**src/rtl/serial_comparator_if.sv**
```systemverilog
// Bit-pair stream into the serial comparator and the result flags out of it.
// The stream source drives through master; the comparator uses slave.
interface serial_comparator_if;
    logic start;
    logic valid;
    logic a;
    logic b;
    logic busy;
    logic done;
    logic g;
    logic l;
    logic e;

    modport master (
        output start, valid, a, b,
        input  busy, done, g, l, e
    );

    modport slave (
        input  start, valid, a, b,
        output busy, done, g, l, e
    );
endinterface

```
**src/rtl/serial_comparator.sv**
```systemverilog
// Bit-serial WIDTH-bit magnitude comparator.
// Takes one (a, b) bit pair per accepted cycle. A frame opens with start & valid.
// After WIDTH pairs, the registered g/l/e flags update and done pulses for one cycle.
//
// state | meaning
// ------+---------------------------------------------------------------
// IDLE  | no frame open; waiting for start & valid (that pair is bit 0)
// SHIFT | frame open; r_cnt pairs already accepted, stalls on valid = 0
module serial_comparator #(
    parameter int WIDTH     = 8,    // legal 2..32
    parameter bit MSB_FIRST = 1'b1
) (
    input logic                clk,
    input logic                rst_n,
    serial_comparator_if.slave bus
);

    localparam int              CW       = $clog2(WIDTH + 1);
    localparam logic [CW-1:0]   LAST_IDX = CW'(WIDTH - 1);
    localparam logic [CW-1:0]   CNT_ONE  = CW'(1);

    typedef enum logic {
        IDLE  = 1'b0,
        SHIFT = 1'b1
    } state_t;

    typedef enum logic [1:0] {
        DEC_UND = 2'd0,
        DEC_GT  = 2'd1,
        DEC_LT  = 2'd2
    } dec_t;

    state_t          r_state;
    logic [CW-1:0]   r_cnt;
    dec_t            r_dec;
    logic            r_busy;
    logic            r_done;
    logic            r_g;
    logic            r_l;
    logic            r_e;

    logic            w_first;
    logic            w_last;
    dec_t            w_dec_base;
    dec_t            w_dec_next;

    // A start pair opens a new frame in IDLE and restarts the frame in SHIFT.
    assign w_first = bus.valid & bus.start;

    // This pair is the final one of the running frame. A restart on that slot takes priority.
    assign w_last  = bus.valid & ~bus.start & (r_state == SHIFT) & (r_cnt == LAST_IDX);

    // Decision after this pair. A new frame starts from UNDECIDED.
    // MSB-first keeps the first difference it sees.
    // LSB-first lets each later difference override the earlier one, so the most significant one wins.
    always_comb begin
        w_dec_base = r_dec;
        if (w_first || (r_state == IDLE)) begin
            w_dec_base = DEC_UND;
        end
        w_dec_next = w_dec_base;
        if (bus.a != bus.b) begin
            if (!MSB_FIRST || (w_dec_base == DEC_UND)) begin
                w_dec_next = bus.a ? DEC_GT : DEC_LT;
            end
        end
    end

    // Frame sequencing FSM with registered busy/done/g/l/e.
    always_ff @(posedge clk or negedge rst_n) begin
        if (!rst_n) begin
            r_state <= IDLE;
            r_cnt   <= '0;
            r_dec   <= DEC_UND;
            r_busy  <= 1'b0;
            r_done  <= 1'b0;
            r_g     <= 1'b0;
            r_l     <= 1'b0;
            r_e     <= 1'b0;
        end else begin
            r_done <= 1'b0;
            case (r_state)
                IDLE: begin
                    if (w_first) begin
                        r_state <= SHIFT;
                        r_cnt   <= CNT_ONE;
                        r_dec   <= w_dec_next;
                        r_busy  <= 1'b1;
                    end
                end
                SHIFT: begin
                    if (w_first) begin
                        // Abort silently and treat this pair as bit 0 of a fresh frame.
                        r_cnt <= CNT_ONE;
                        r_dec <= w_dec_next;
                    end else if (w_last) begin
                        r_state <= IDLE;
                        r_cnt   <= '0;
                        r_dec   <= DEC_UND;
                        r_busy  <= 1'b0;
                        r_done  <= 1'b1;
                        r_g     <= (w_dec_next == DEC_GT);
                        r_l     <= (w_dec_next == DEC_LT);
                        r_e     <= (w_dec_next == DEC_UND);
                    end else if (bus.valid) begin
                        r_cnt <= r_cnt + CNT_ONE;
                        r_dec <= w_dec_next;
                    end
                end
                default: begin
                    r_state <= IDLE;
                    r_cnt   <= '0;
                    r_dec   <= DEC_UND;
                    r_busy  <= 1'b0;
                end
            endcase
        end
    end

    assign bus.busy = r_busy;
    assign bus.done = r_done;
    assign bus.g    = r_g;
    assign bus.l    = r_l;
    assign bus.e    = r_e;

endmodule

```
**src/flat_wrapper.sv**
```systemverilog
// flat-port wrapper written by rule: the top's interface ports become plain ports
module serial_comparator_flat 
#(
    parameter int WIDTH     = 8,                  
    parameter bit MSB_FIRST = 1'b1
)
  (clk, rst_n, bus_start, bus_valid, bus_a, bus_b, bus_busy, bus_done, bus_g, bus_l, bus_e);
  serial_comparator_if bus_i ();
  input logic clk;
  input logic rst_n;
  input wire logic [$bits(bus_i.start)-1:0] bus_start;
  input wire logic [$bits(bus_i.valid)-1:0] bus_valid;
  input wire logic [$bits(bus_i.a)-1:0] bus_a;
  input wire logic [$bits(bus_i.b)-1:0] bus_b;
  output wire logic [$bits(bus_i.busy)-1:0] bus_busy;
  output wire logic [$bits(bus_i.done)-1:0] bus_done;
  output wire logic [$bits(bus_i.g)-1:0] bus_g;
  output wire logic [$bits(bus_i.l)-1:0] bus_l;
  output wire logic [$bits(bus_i.e)-1:0] bus_e;
  assign bus_i.start = bus_start;
  assign bus_i.valid = bus_valid;
  assign bus_i.a = bus_a;
  assign bus_i.b = bus_b;
  assign bus_busy = bus_i.busy;
  assign bus_done = bus_i.done;
  assign bus_g = bus_i.g;
  assign bus_l = bus_i.l;
  assign bus_e = bus_i.e;
  serial_comparator #(.WIDTH(WIDTH), .MSB_FIRST(MSB_FIRST)) u_core (.clk(clk), .rst_n(rst_n), .bus(bus_i));
endmodule
```
**config.mk**
```make
export PLATFORM = ihp-sg13g2
export DESIGN_NAME = serial_comparator_flat
export DESIGN_NICKNAME = d
export VERILOG_FILES = /design/src/rtl/serial_comparator_if.sv /design/src/rtl/serial_comparator.sv /design/src/flat_wrapper.sv
export SDC_FILE = /design/constraint.sdc
export NUM_CORES = 1
export LEC_CHECK = 0
export BUFFER_PORTS_ARGS = -buffer_cell sg13g2_buf_2
export CAP_MARGIN = 20
export CORE_AREA = 18 18 81 84
export CTS_CLUSTER_SIZE = 7
export DETAILED_ROUTE_END_ITERATION = 10
export DIE_AREA = 0 0 99 102
export PLACE_DENSITY = 0.48
export SLEW_MARGIN = 10
export SYNTH_ARGS = -nofsm -noshare
export SYNTH_HDL_FRONTEND = slang
export SYNTH_SLANG_ARGS = --single-unit
```
**constraint.sdc**
```tcl
create_clock -name clk -period 1.38 [get_ports clk]
set_input_delay 0.138 -clock clk [delete_from_list [all_inputs] [get_ports clk]]
set_output_delay 0.138 -clock clk [all_outputs]
set_load 0.02 [all_outputs]
```
==> results of run 1 <==
## cell families after synthesis
group                  Yosys count
buffers and inverters            8
AND/OR/NAND/NOR                 29
AO/OA/AOI/OAI                   20
flip-flops                      12
## cell usage in the layout, fill, tap and decap left out
cell type and count:
nor2b_2 2, nand2b_1 5, nand3_1 5, o21ai_1 8
a221oi_1 4, and2_1 3, a21o_1 2, nor2_1 4
buf_2 13, a21oi_1 6, buf_1 3, nand2_1 7
nand4_1 1, nor2b_1 1, dfrbpq_1 12, and3_1 1
inv_1 5
## where the power goes
part | switching, mW | total [mW] | internal [mW]
clock network | 0.0707 | 0.114 | 0.0436
registers | 0.0279 | 0.559 | 0.531
logic | 0.0718 | 0.126 | 0.0546
total | 0.170 | 0.800 | 0.629
## per-stage QoR
stage / util / hold slack [ns] / worst slack (ns)
floorplan: - / 0.235 / 0.412
global route: 0.305 / 0.164 / 0.215
detailed placement: 0.298 / 0.277 / 0.342
finish: 0.305 / 0.172 / 0.300
global placement: 0.298 / 0.278 / 0.362
CTS: 0.305 / 0.161 / 0.304
## critical path, cell delays in order, from the launching register on
cell and delay (ns):
dfrbpq_1 0.24, and3_1 0.22, nand3_1 0.26, a221oi_1 0.15, a21o_1 0.10
## flip-flops by register name, summed over array words and instances (netlist names)
name / flops
u_core.bus.g: 1
u_core.bus.e: 1
u_core.bus.l: 1
u_core.r_dec: 2
u_core.r_cnt: 4
u_core.bus.busy: 1
u_core.bus.done: 1
u_core.r_state: 1
## layer usage
metal	GRT usage	vias to the layer above	wire, µm
Metal1	-	275	-
Metal5	0	-	0
Metal2	0.0827	247	1110
Metal4	0	0	42
Metal3	0.0409	5	811
## area by class of cell
type / count / share of cell area
inverter: 5 / 0.0223
multi-input combinational: 49 / 0.382
sequential: 12 / 0.481
timing repair buffer: 13 / 0.0921
clock buffer: 3 / 0.0223
## worst max path at each step
stage                        startpoint  slack [ns]  depth (start not counted)                        to
2_1_floorplan  u_core.r_state$_DFF_PN0_        0.41                          6  u_core.bus.l$_DFFE_PN0P_
3_3_place_gp   u_core.r_state$_DFF_PN0_        0.36                          4  u_core.bus.l$_DFFE_PN0P_
3_5_place_dp   u_core.r_state$_DFF_PN0_        0.34                          4  u_core.bus.l$_DFFE_PN0P_
4_1_cts        u_core.r_state$_DFF_PN0_        0.30                          4  u_core.bus.l$_DFFE_PN0P_
5_1_grt        u_core.r_state$_DFF_PN0_        0.21                          4  u_core.bus.l$_DFFE_PN0P_
6_report       u_core.r_state$_DFF_PN0_        0.30                          4  u_core.bus.l$_DFFE_PN0P_
==> flow_summary.yaml, run 1 <==
setup_path:
  cp_max_fo: 7
  r2r-start: "u_core.r_state$_DFF_PN0_"
  crit_required_ns: 1.44
  startpoint_type: "flip-flop"
  worstSetupPathType: "flip-flop to flip-flop"
  arrival_ns: 1.14
  r2r_slack_ns: 0.30
  r2r.worst_path.cells: 4
  end_kind: "flip-flop"
  r2r_end: "u_core.bus.l$_DFFE_PN0P_"
clock_tree:
  hold_buffers: 0
  htreeDepth: 1
  cts_resized: 0
  cts_tree: "done"
  root_buffer: "buf_2"
  path_clk_slew_ns: 0.07
  cts_setup_buffers: 0
  clk_latency_ns: 0.17
  cts_sinks: 12
  cts-buffers-inserted: 3
  clock_path_buffers: 2
sta:
  hold_viol: 0
  drv_slew: 0
  setup_viol: 0
  fin_crit_ns: 1.08
  drv_fanout: 0
  tightestPinTransition_ns: 0.248
  tns_ns: 0
  relSlewSlack: 0.901
  rsz0062_at_grt: "no"
  timing.fmax_mhz: 926
  period_share: 0.783
  fin_worst_skew_ns: 0.00357
logic_synthesis:
  yosysTopAreaCell: "dfrbpq_1"
  synthXorXnorAreaFrac: 0
  yosys_warnings: 1
  synth_nets: 75
  synth_top_area_share: 0.517
  synth-main-ff-cell: "dfrbpq_1"
  syn_inst: 69
  muxShareOfSynthArea: 0
  yosys.cell_count.top_type: "dfrbpq_1"
  netlist_top_cells_area: "dfrbpq_1, o21ai_1, a221oi_1, a21oi_1, nand2_1"
  yosysUniqueCellTypes: 17
  synthTopCellsByCount: "dfrbpq_1, o21ai_1, nand2_1"
  yosysSeqAreaShare: 0.517
  syn_area_um2: 1140
  ys_ff_latch: 12
  synthSimpleGateAreaFrac: 0.225
  synth_comb_area_leader: "simple AND/OR/NAND/NOR gates"
  synth-compound-area-share: 0.185
  postSynthAreaPerCell_um2: 16.5
die:
  die_area_um2: 10100
  fp.dieH_um: 102
  core_area_um2: 4010
  die_w_um: 99
  n_tap_cell: 0
  ioPinCount: 11
  rows: 17
  start_util: 0.284
detailed_routing:
  dr.first_iter.drc_count: 29
  drtAntennaViolNets: 0
  drt_first_pass_iters: 2
  routed_wl_mm: 1.97
  vias_per_cell: 6.43
  drt-wirelength-per-cell_um: 24.0
  num_vias: 527
  drc: 0
worst_hold_path:
  hold_depth: 3
  hold_end: "u_core.bus.busy$_DFFE_PN0P_"
  hold_path.class: "input port to flip-flop"
  hp-start: "bus_valid"
final_layout:
  area.sequential_um2: 588
  fin_nets: 90
  fillers: 287
  final_cells: 82
  diodes: 0
  fin_area_um2: 1220
  multi_input_area_um2: 466
  drive_above_1_share: 0.183
  area_delta_synth_final_pct: 7.34
place:
  gp_congestion: 0.472
  io_buffers: 10
  dp_cells: 79
  placedInstanceArea_um2: 1190
  detailed_place_hpwl_mm: 1.49
grt:
  grt_max_degree: 9
  grt-ovfl-total: 0
  antenna_found_initial: 0
  groute.usage.overall: 0.0298
  grt_pass1_vias: 550
  grt_pass1_wl_mm: 3.21
power_and_ir_drop:
  ir_drop_v: 0.00177
  power_density_nw_per_um2: 655
  leakagePower_nw: 175
  power_uw: 800
run:
  max-cap-violations: 0
status:
  status: "finished, final reports clean"
Power figures use the tool's default switching activity.
==> run 2: changes to the inputs <==
PLACE_DENSITY = 0.5   (was 0.48)
clock period = 0.92 ns   (was 1.38 ns; I/O delays follow)
==> run 2 against run 1 <==
  * Die area unchanged
  * Sequential power is 49% higher
  * Sequential share of layout area shrank 2.8 points
  * Flip-flop and latch count unchanged
  * Design area rose by 6.4%
  * Register-to-register slack got worse by 0.24 ns
  * Core utilization is 1.9 points higher
  * First-iteration DRC count rose by 24%
  * Combinational power is 80% higher
  * Worst setup slack worse by 0.24 ns
  * Largest power group unchanged
==> flow_summary.yaml, run 2 (same netlist as run 1, synthesis figures left out) <==
detailed_routing:
  routed_wl_mm: 1.96
  dr.first_iter.drc_count: 36
  num_vias: 554
  vias_per_cell: 6.16
  drc: 0
  drtAntennaViolNets: 0
  drt-wirelength-per-cell_um: 21.7
  drt_first_pass_iters: 4
die:
  die_area_um2: 10100
  start_util: 0.284
  core_area_um2: 4010
  ioPinCount: 11
  die_w_um: 99
  fp.dieH_um: 102
  rows: 17
  n_tap_cell: 0
power_and_ir_drop:
  switching_share: 0.213
  p_int_uw: 965
  leakagePower_nw: 174
  power_mw: 1.23
  comb_power_share: 0.185
  seq_power_share: 0.681
  power_density_nw_per_um2: 944
  p_sw_uw: 261
  p_clk_frac: 0.134
  ir_drop_v: 0.00486
grt:
  antenna_found_initial: 0
  grt_max_degree: 9
  grt_pass1_vias: 545
  grt_pass1_wl_mm: 3.25
  metal4_usage: 0
  grt_util_metal2: 0.0715
  use_metal3: 0.0491
  grt_busiest_layer: "Metal2"
  groute.usage.overall: 0.0296
  grt-ovfl-total: 0
sta:
  fin_crit_ns: 0.861
  fin_worst_skew_ns: 0.00782
  timing.fmax_mhz: 1160
  drv_slew: 0
  period_share: 0.936
  relSlewSlack: 0.944
  drv_fanout: 0
  tightestPinTransition_ns: 0.140
  rsz0062_at_grt: "no"
  hold_viol: 0
  setup_ws_ns: 0.0589
  tns_ns: 0
  setup_viol: 0
  holdWs_ns: 0.129
place:
  gp_congestion: 0.477
  dp_cells: 86
  detailed_place_hpwl_mm: 1.60
  dp_slack_ns: 0.0589
  placedInstanceArea_um2: 1250
  io_buffers: 10
final_layout:
  final_cells: 90
  layout_common_cells: "buf_2, dfrbpq_1, o21ai_1, nand2_1, buf_1"
  largest_reg_flops: 4
  top_register: "u_core.r_cnt"
  area_delta_synth_final_pct: 14.2
  diodes: 0
  reg.largest.list: "u_core.r_cnt: 4 flops, u_core.r_dec: 2 flops"
  fin_nets: 98
  utilization: 0.324
  fin_area_um2: 1300
  final_common_cell: "buf_2"
  drive_above_1_share: 0.256
clock_tree:
  cts_tree: "done"
  cts-buffers-inserted: 3
  root_buffer: "buf_2"
  path_clk_slew_ns: 0.07
  clock_path_buffers: 2
  clk_latency_ns: 0.17
  cts_sinks: 12
  htreeDepth: 1
run:
  max-cap-violations: 0
setup_path:
  r2r-start: "u_core.r_cnt[1]$_DFFE_PN0P_"
  r2r_end: "u_core.bus.l$_DFFE_PN0P_"
  arrival_ns: 0.91
  cp_max_fo: 5
  end_kind: "flip-flop"
  startpoint_type: "flip-flop"
  worstSetupPathType: "flip-flop to flip-flop"
  r2r.worst_path.cells: 4
  crit_required_ns: 0.97
  r2r_slack_ns: 0.06
status:
  status: "finished, final reports clean"
worst_hold_path:
  hold_path.class: "input port to asynchronous set/reset pin"
## run 2: layout make-up
cell class,count,area [µm²]
inverters,5,27.2
repair buffers,21,178
flip-flops and latches,12,590
fillers,275,2710
multi-input cells,49,477
clock buffers,3,27.2
## run 2: worst max path at each step
stage | from | to | slack [ns] | cells after the start
floorplan | u_core.r_state$_DFF_PN0_ | u_core.bus.l$_DFFE_PN0P_ | -0.05 | 6
global placement | u_core.r_cnt[2]$_DFFE_PN0P_ | u_core.r_dec[1]$_DFFE_PN0P_ | 0.06 | 5
detailed placement | u_core.r_cnt[2]$_DFFE_PN0P_ | u_core.r_dec[1]$_DFFE_PN0P_ | 0.06 | 5
CTS | u_core.r_state$_DFF_PN0_ | u_core.bus.l$_DFFE_PN0P_ | 0.03 | 4
global route | u_core.r_cnt[0]$_DFFE_PN0P_ | u_core.r_dec[1]$_DFFE_PN0P_ | 0.01 | 5
finish | u_core.r_cnt[1]$_DFFE_PN0P_ | u_core.bus.l$_DFFE_PN0P_ | 0.06 | 4
## run 2: layer usage
metal,vias up,wire (µm)
Metal1,290,-
Metal2,252,1000
Metal3,12,908
Metal4,0,46
Metal5,-,0
## run 2: worst max-delay path: stages (launching register included)
cell,delay (ns)
dfrbpq_1,0.20
and3_2,0.15
nand3_1,0.14
buf_2,0.13
a21o_1,0.12
## run 2: what timing repair did
item / 4_1_cts / 5_1_grt
hold buffers: 0 / 0
gates resized for setup: 0 / 7
endpoints found under the setup margin: 0 / 5
setup buffers: 0 / 1
## run 2: power by group through the flow
stage	clock, mW	combinational, mW	sequential, mW
floorplan	0	0.133	0.859
global placement	0	0.208	0.846
detailed placement	0	0.214	0.847
CTS	0.172	0.216	0.833
global route	0.188	0.253	0.841
finish	0.165	0.227	0.834
==> run 3: changes to the inputs <==
ABC_AREA = 1   (was default)
PLACE_DENSITY = default   (was 0.5)
==> run 3 against run 2 <==
  * Final cell count is 5.6% lower
  * Clock power hardly changed
  * Maximum frequency is 2.7% higher
  * Sequential share of layout area is 3.6 points higher
  * Flip-flop and latch count stayed put
  * Non-clock buffer count is 4 lower
  * Area after synthesis is 8.3% lower
  * Core utilization is 2.3 points lower
  * Design area is 7.0% lower
  * Critical path type unchanged
  * Largest cell class unchanged
  * Largest power group unchanged
==> flow_summary.yaml, run 3 <==
status:
  status: "finished, final reports clean"
detailed_routing:
  drt_first_pass_iters: 4
  routed_wl_mm: 1.80
  drt-wirelength-per-cell_um: 21.2
  vias_per_cell: 5.61
  drc: 0
  drtAntennaViolNets: 0
  num_vias: 477
  dr.first_iter.drc_count: 27
setup_path:
  cpMostUsedCell: "nor3_1"
  worstSetupPathType: "flip-flop to flip-flop"
  cp_max_fo: 4
  crit_slowest_cell: "dfrbpq_2"
  startpoint_type: "flip-flop"
  crit_required_ns: 0.97
  cp_top_family: "simple AND/OR/NAND/NOR gates"
  path_cells: "nand2_2 -> buf_1 -> nor2_1 -> inv_1 -> nor3_1 -> nor3_1"
  critical_path_buf_inv_count: 2
  max_stage_delay_ns: 0.22
  arrival_ns: 0.89
  end_kind: "flip-flop"
grt:
  grt_max_degree: 9
  antenna_found_initial: 0
  grt_pass1_wl_mm: 3.03
  grt_pass1_vias: 481
  groute.usage.overall: 0.0280
  grt-ovfl-total: 0
logic_synthesis:
  syn_area_um2: 1040
  yosys_warnings: 1
  synthTopCellsByCount: "nand2_1, dfrbpq_1, inv_1"
  yosysTopAreaCell: "dfrbpq_1"
  synth_top_area_share: 0.563
  yosysUniqueCellTypes: 17
  syn_inst: 66
  netlist_top_cells_area: "dfrbpq_1, nand2_1, inv_1, nand2_2, o21ai_1"
  ys_ff_latch: 12
  yosysSeqAreaShare: 0.563
  yosys.cell_count.top_type: "nand2_1"
  synth-main-ff-cell: "dfrbpq_1"
  synth_nets: 72
  postSynthAreaPerCell_um2: 15.8
clock_tree:
  cts_tree: "done"
  clock_path_buffers: 2
  htreeDepth: 1
  cts-buffers-inserted: 3
  root_buffer: "buf_2"
  path_clk_slew_ns: 0.07
  clk_latency_ns: 0.17
  cts_sinks: 12
power_and_ir_drop:
  leakagePower_nw: 177
  seq_power_share: 0.650
  comb_power_share: 0.241
  power_mw: 1.52
  power_density_nw_per_um2: 1260
  switching_share: 0.252
  p_sw_uw: 383
  p_clk_frac: 0.109
  p_int_mw: 1.14
  ir_drop_v: 0.00416
sta:
  fin_worst_skew_ns: 0.00952
  hold_viol: 0
  fin_crit_ns: 0.839
  timing.fmax_mhz: 1190
  drv_slew: 0
  period_share: 0.912
  setup_viol: 0
  tightestPinTransition_ns: 0.168
  relSlewSlack: 0.933
  drv_fanout: 0
worst_hold_path:
  hold_path.class: "input port to flip-flop"
place:
  dp_cells: 78
  io_buffers: 10
  placedInstanceArea_um2: 1140
  detailed_place_hpwl_mm: 1.45
  gp_congestion: 0.444
final_layout:
  top_register: "u_core.r_cnt"
  drive_above_1_share: 0.294
  layout_common_cells: "nand2_1, buf_2, inv_1, dfrbpq_1, buf_1"
  fin_area_um2: 1210
  area_delta_synth_final_pct: 15.8
  reg.largest.list: "u_core.r_cnt: 4 flops, u_core.r_dec: 2 flops"
  area.sequential_um2: 591
  fillers: 287
  diodes: 0
  largest_reg_flops: 4
  final_cells: 85
  multi_input_area_um2: 370
  fin_nets: 93
  final_common_cell: "nand2_1"
die:
  rows: 17
  ioPinCount: 11
  core_area_um2: 4010
  fp.dieH_um: 102
  start_util: 0.260
  die_w_um: 99
  die_area_um2: 10100
  n_tap_cell: 0
run:
  max-cap-violations: 0
## run 3: cell types whose count changed after synthesis, moves of 4 or more
cell	previous run	this run
a21oi_1	6	2
a221oi_1	4	0
inv_1	5	11
nand2_1	7	15
nand2_2	0	4
nand2b_1	5	0
o21ai_1	8	4
## run 3: layer usage
| metal | part of all wire | track usage | routed length, µm |
|---|---|---|---|
| Metal3 | 0.40 | 0.0401 | 720 |
| Metal4 | 0.013 | 0 | 23 |
| Metal5 | 0 | 0 | 0 |
| Metal2 | 0.59 | 0.0752 | 1060 |
## run 3: worst paths after layout
kind                                              from                          end  slack [ns]  depth (start not counted)
hold reg to reg            u_core.r_cnt[3]$_DFFE_PN0P_  u_core.r_cnt[3]$_DFFE_PN0P_        0.30                          2
min in group asynchronous                        rst_n  u_core.r_cnt[1]$_DFFE_PN0P_        0.17                          1
max in group asynchronous                        rst_n     u_core.bus.e$_DFFE_PN0P_        0.52                          2
hold / removal                               bus_start  u_core.r_cnt[0]$_DFFE_PN0P_        0.15                          3
setup reg to reg              u_core.r_state$_DFF_PN0_  u_core.r_cnt[2]$_DFFE_PN0P_        0.08                          6
setup / recovery              u_core.r_state$_DFF_PN0_  u_core.r_cnt[2]$_DFFE_PN0P_        0.08                          6
## run 3: cells by family (layout without fill, tap and decap cells)
kind of cell	after synthesis	count (layout)	synth area share
and+or+nand+nor	32	32	0.266
DFF	12	12	0.563
AOI/OAI and AO/OA	9	9	0.0887
buffers and inverters	13	32	0.0817
## run 3: layout make-up
type / count / area share
clock buffer: 3 / 0.0225
inverter: 12 / 0.0586
multi-input combinational: 41 / 0.306
sequential: 12 / 0.489
timing repair buffer: 17 / 0.123
## run 3: timing repair
item	4_1_cts	5_1_grt
setup buffers	0	4
hold buffers	0	0
resized for setup	0	3
endpoints found under the setup margin	0	6
endpoints found under the hold margin	0	0
## run 3: power groups by stage
| stage | sequential, mW | clock, mW | combinational [mW] |
|---|---|---|---|
| floorplan | 1.03 | 0 | 0.202 |
| global placement | 0.995 | 0 | 0.354 |
| detailed placement | 1.00 | 0 | 0.360 |
| CTS | 0.988 | 0.176 | 0.362 |
| global route | 1.00 | 0.197 | 0.417 |
| finish | 0.989 | 0.166 | 0.366 |
## run 3: worst register-to-register path, stage by stage (launching register included)
cell	delay, ns
dfrbpq_2	0.22
nand2_2	0.07
buf_1	0.08
nor2_1	0.08
inv_1	0.06
nor3_1	0.15
nor3_1	0.07
## run 3: through the flow
stage	setup slack, ns	setup TNS [ns]	utilization	hold WS [ns]
floorplan	0.150	0	-	0.189
global placement	0.116	0	0.285	0.283
detailed placement	0.0849	0	0.285	0.288
CTS	0.0408	0	0.292	0.138
global route	-0.0000808	-0.0000808	0.301	0.157
finish	0.0813	0	0.301	0.146
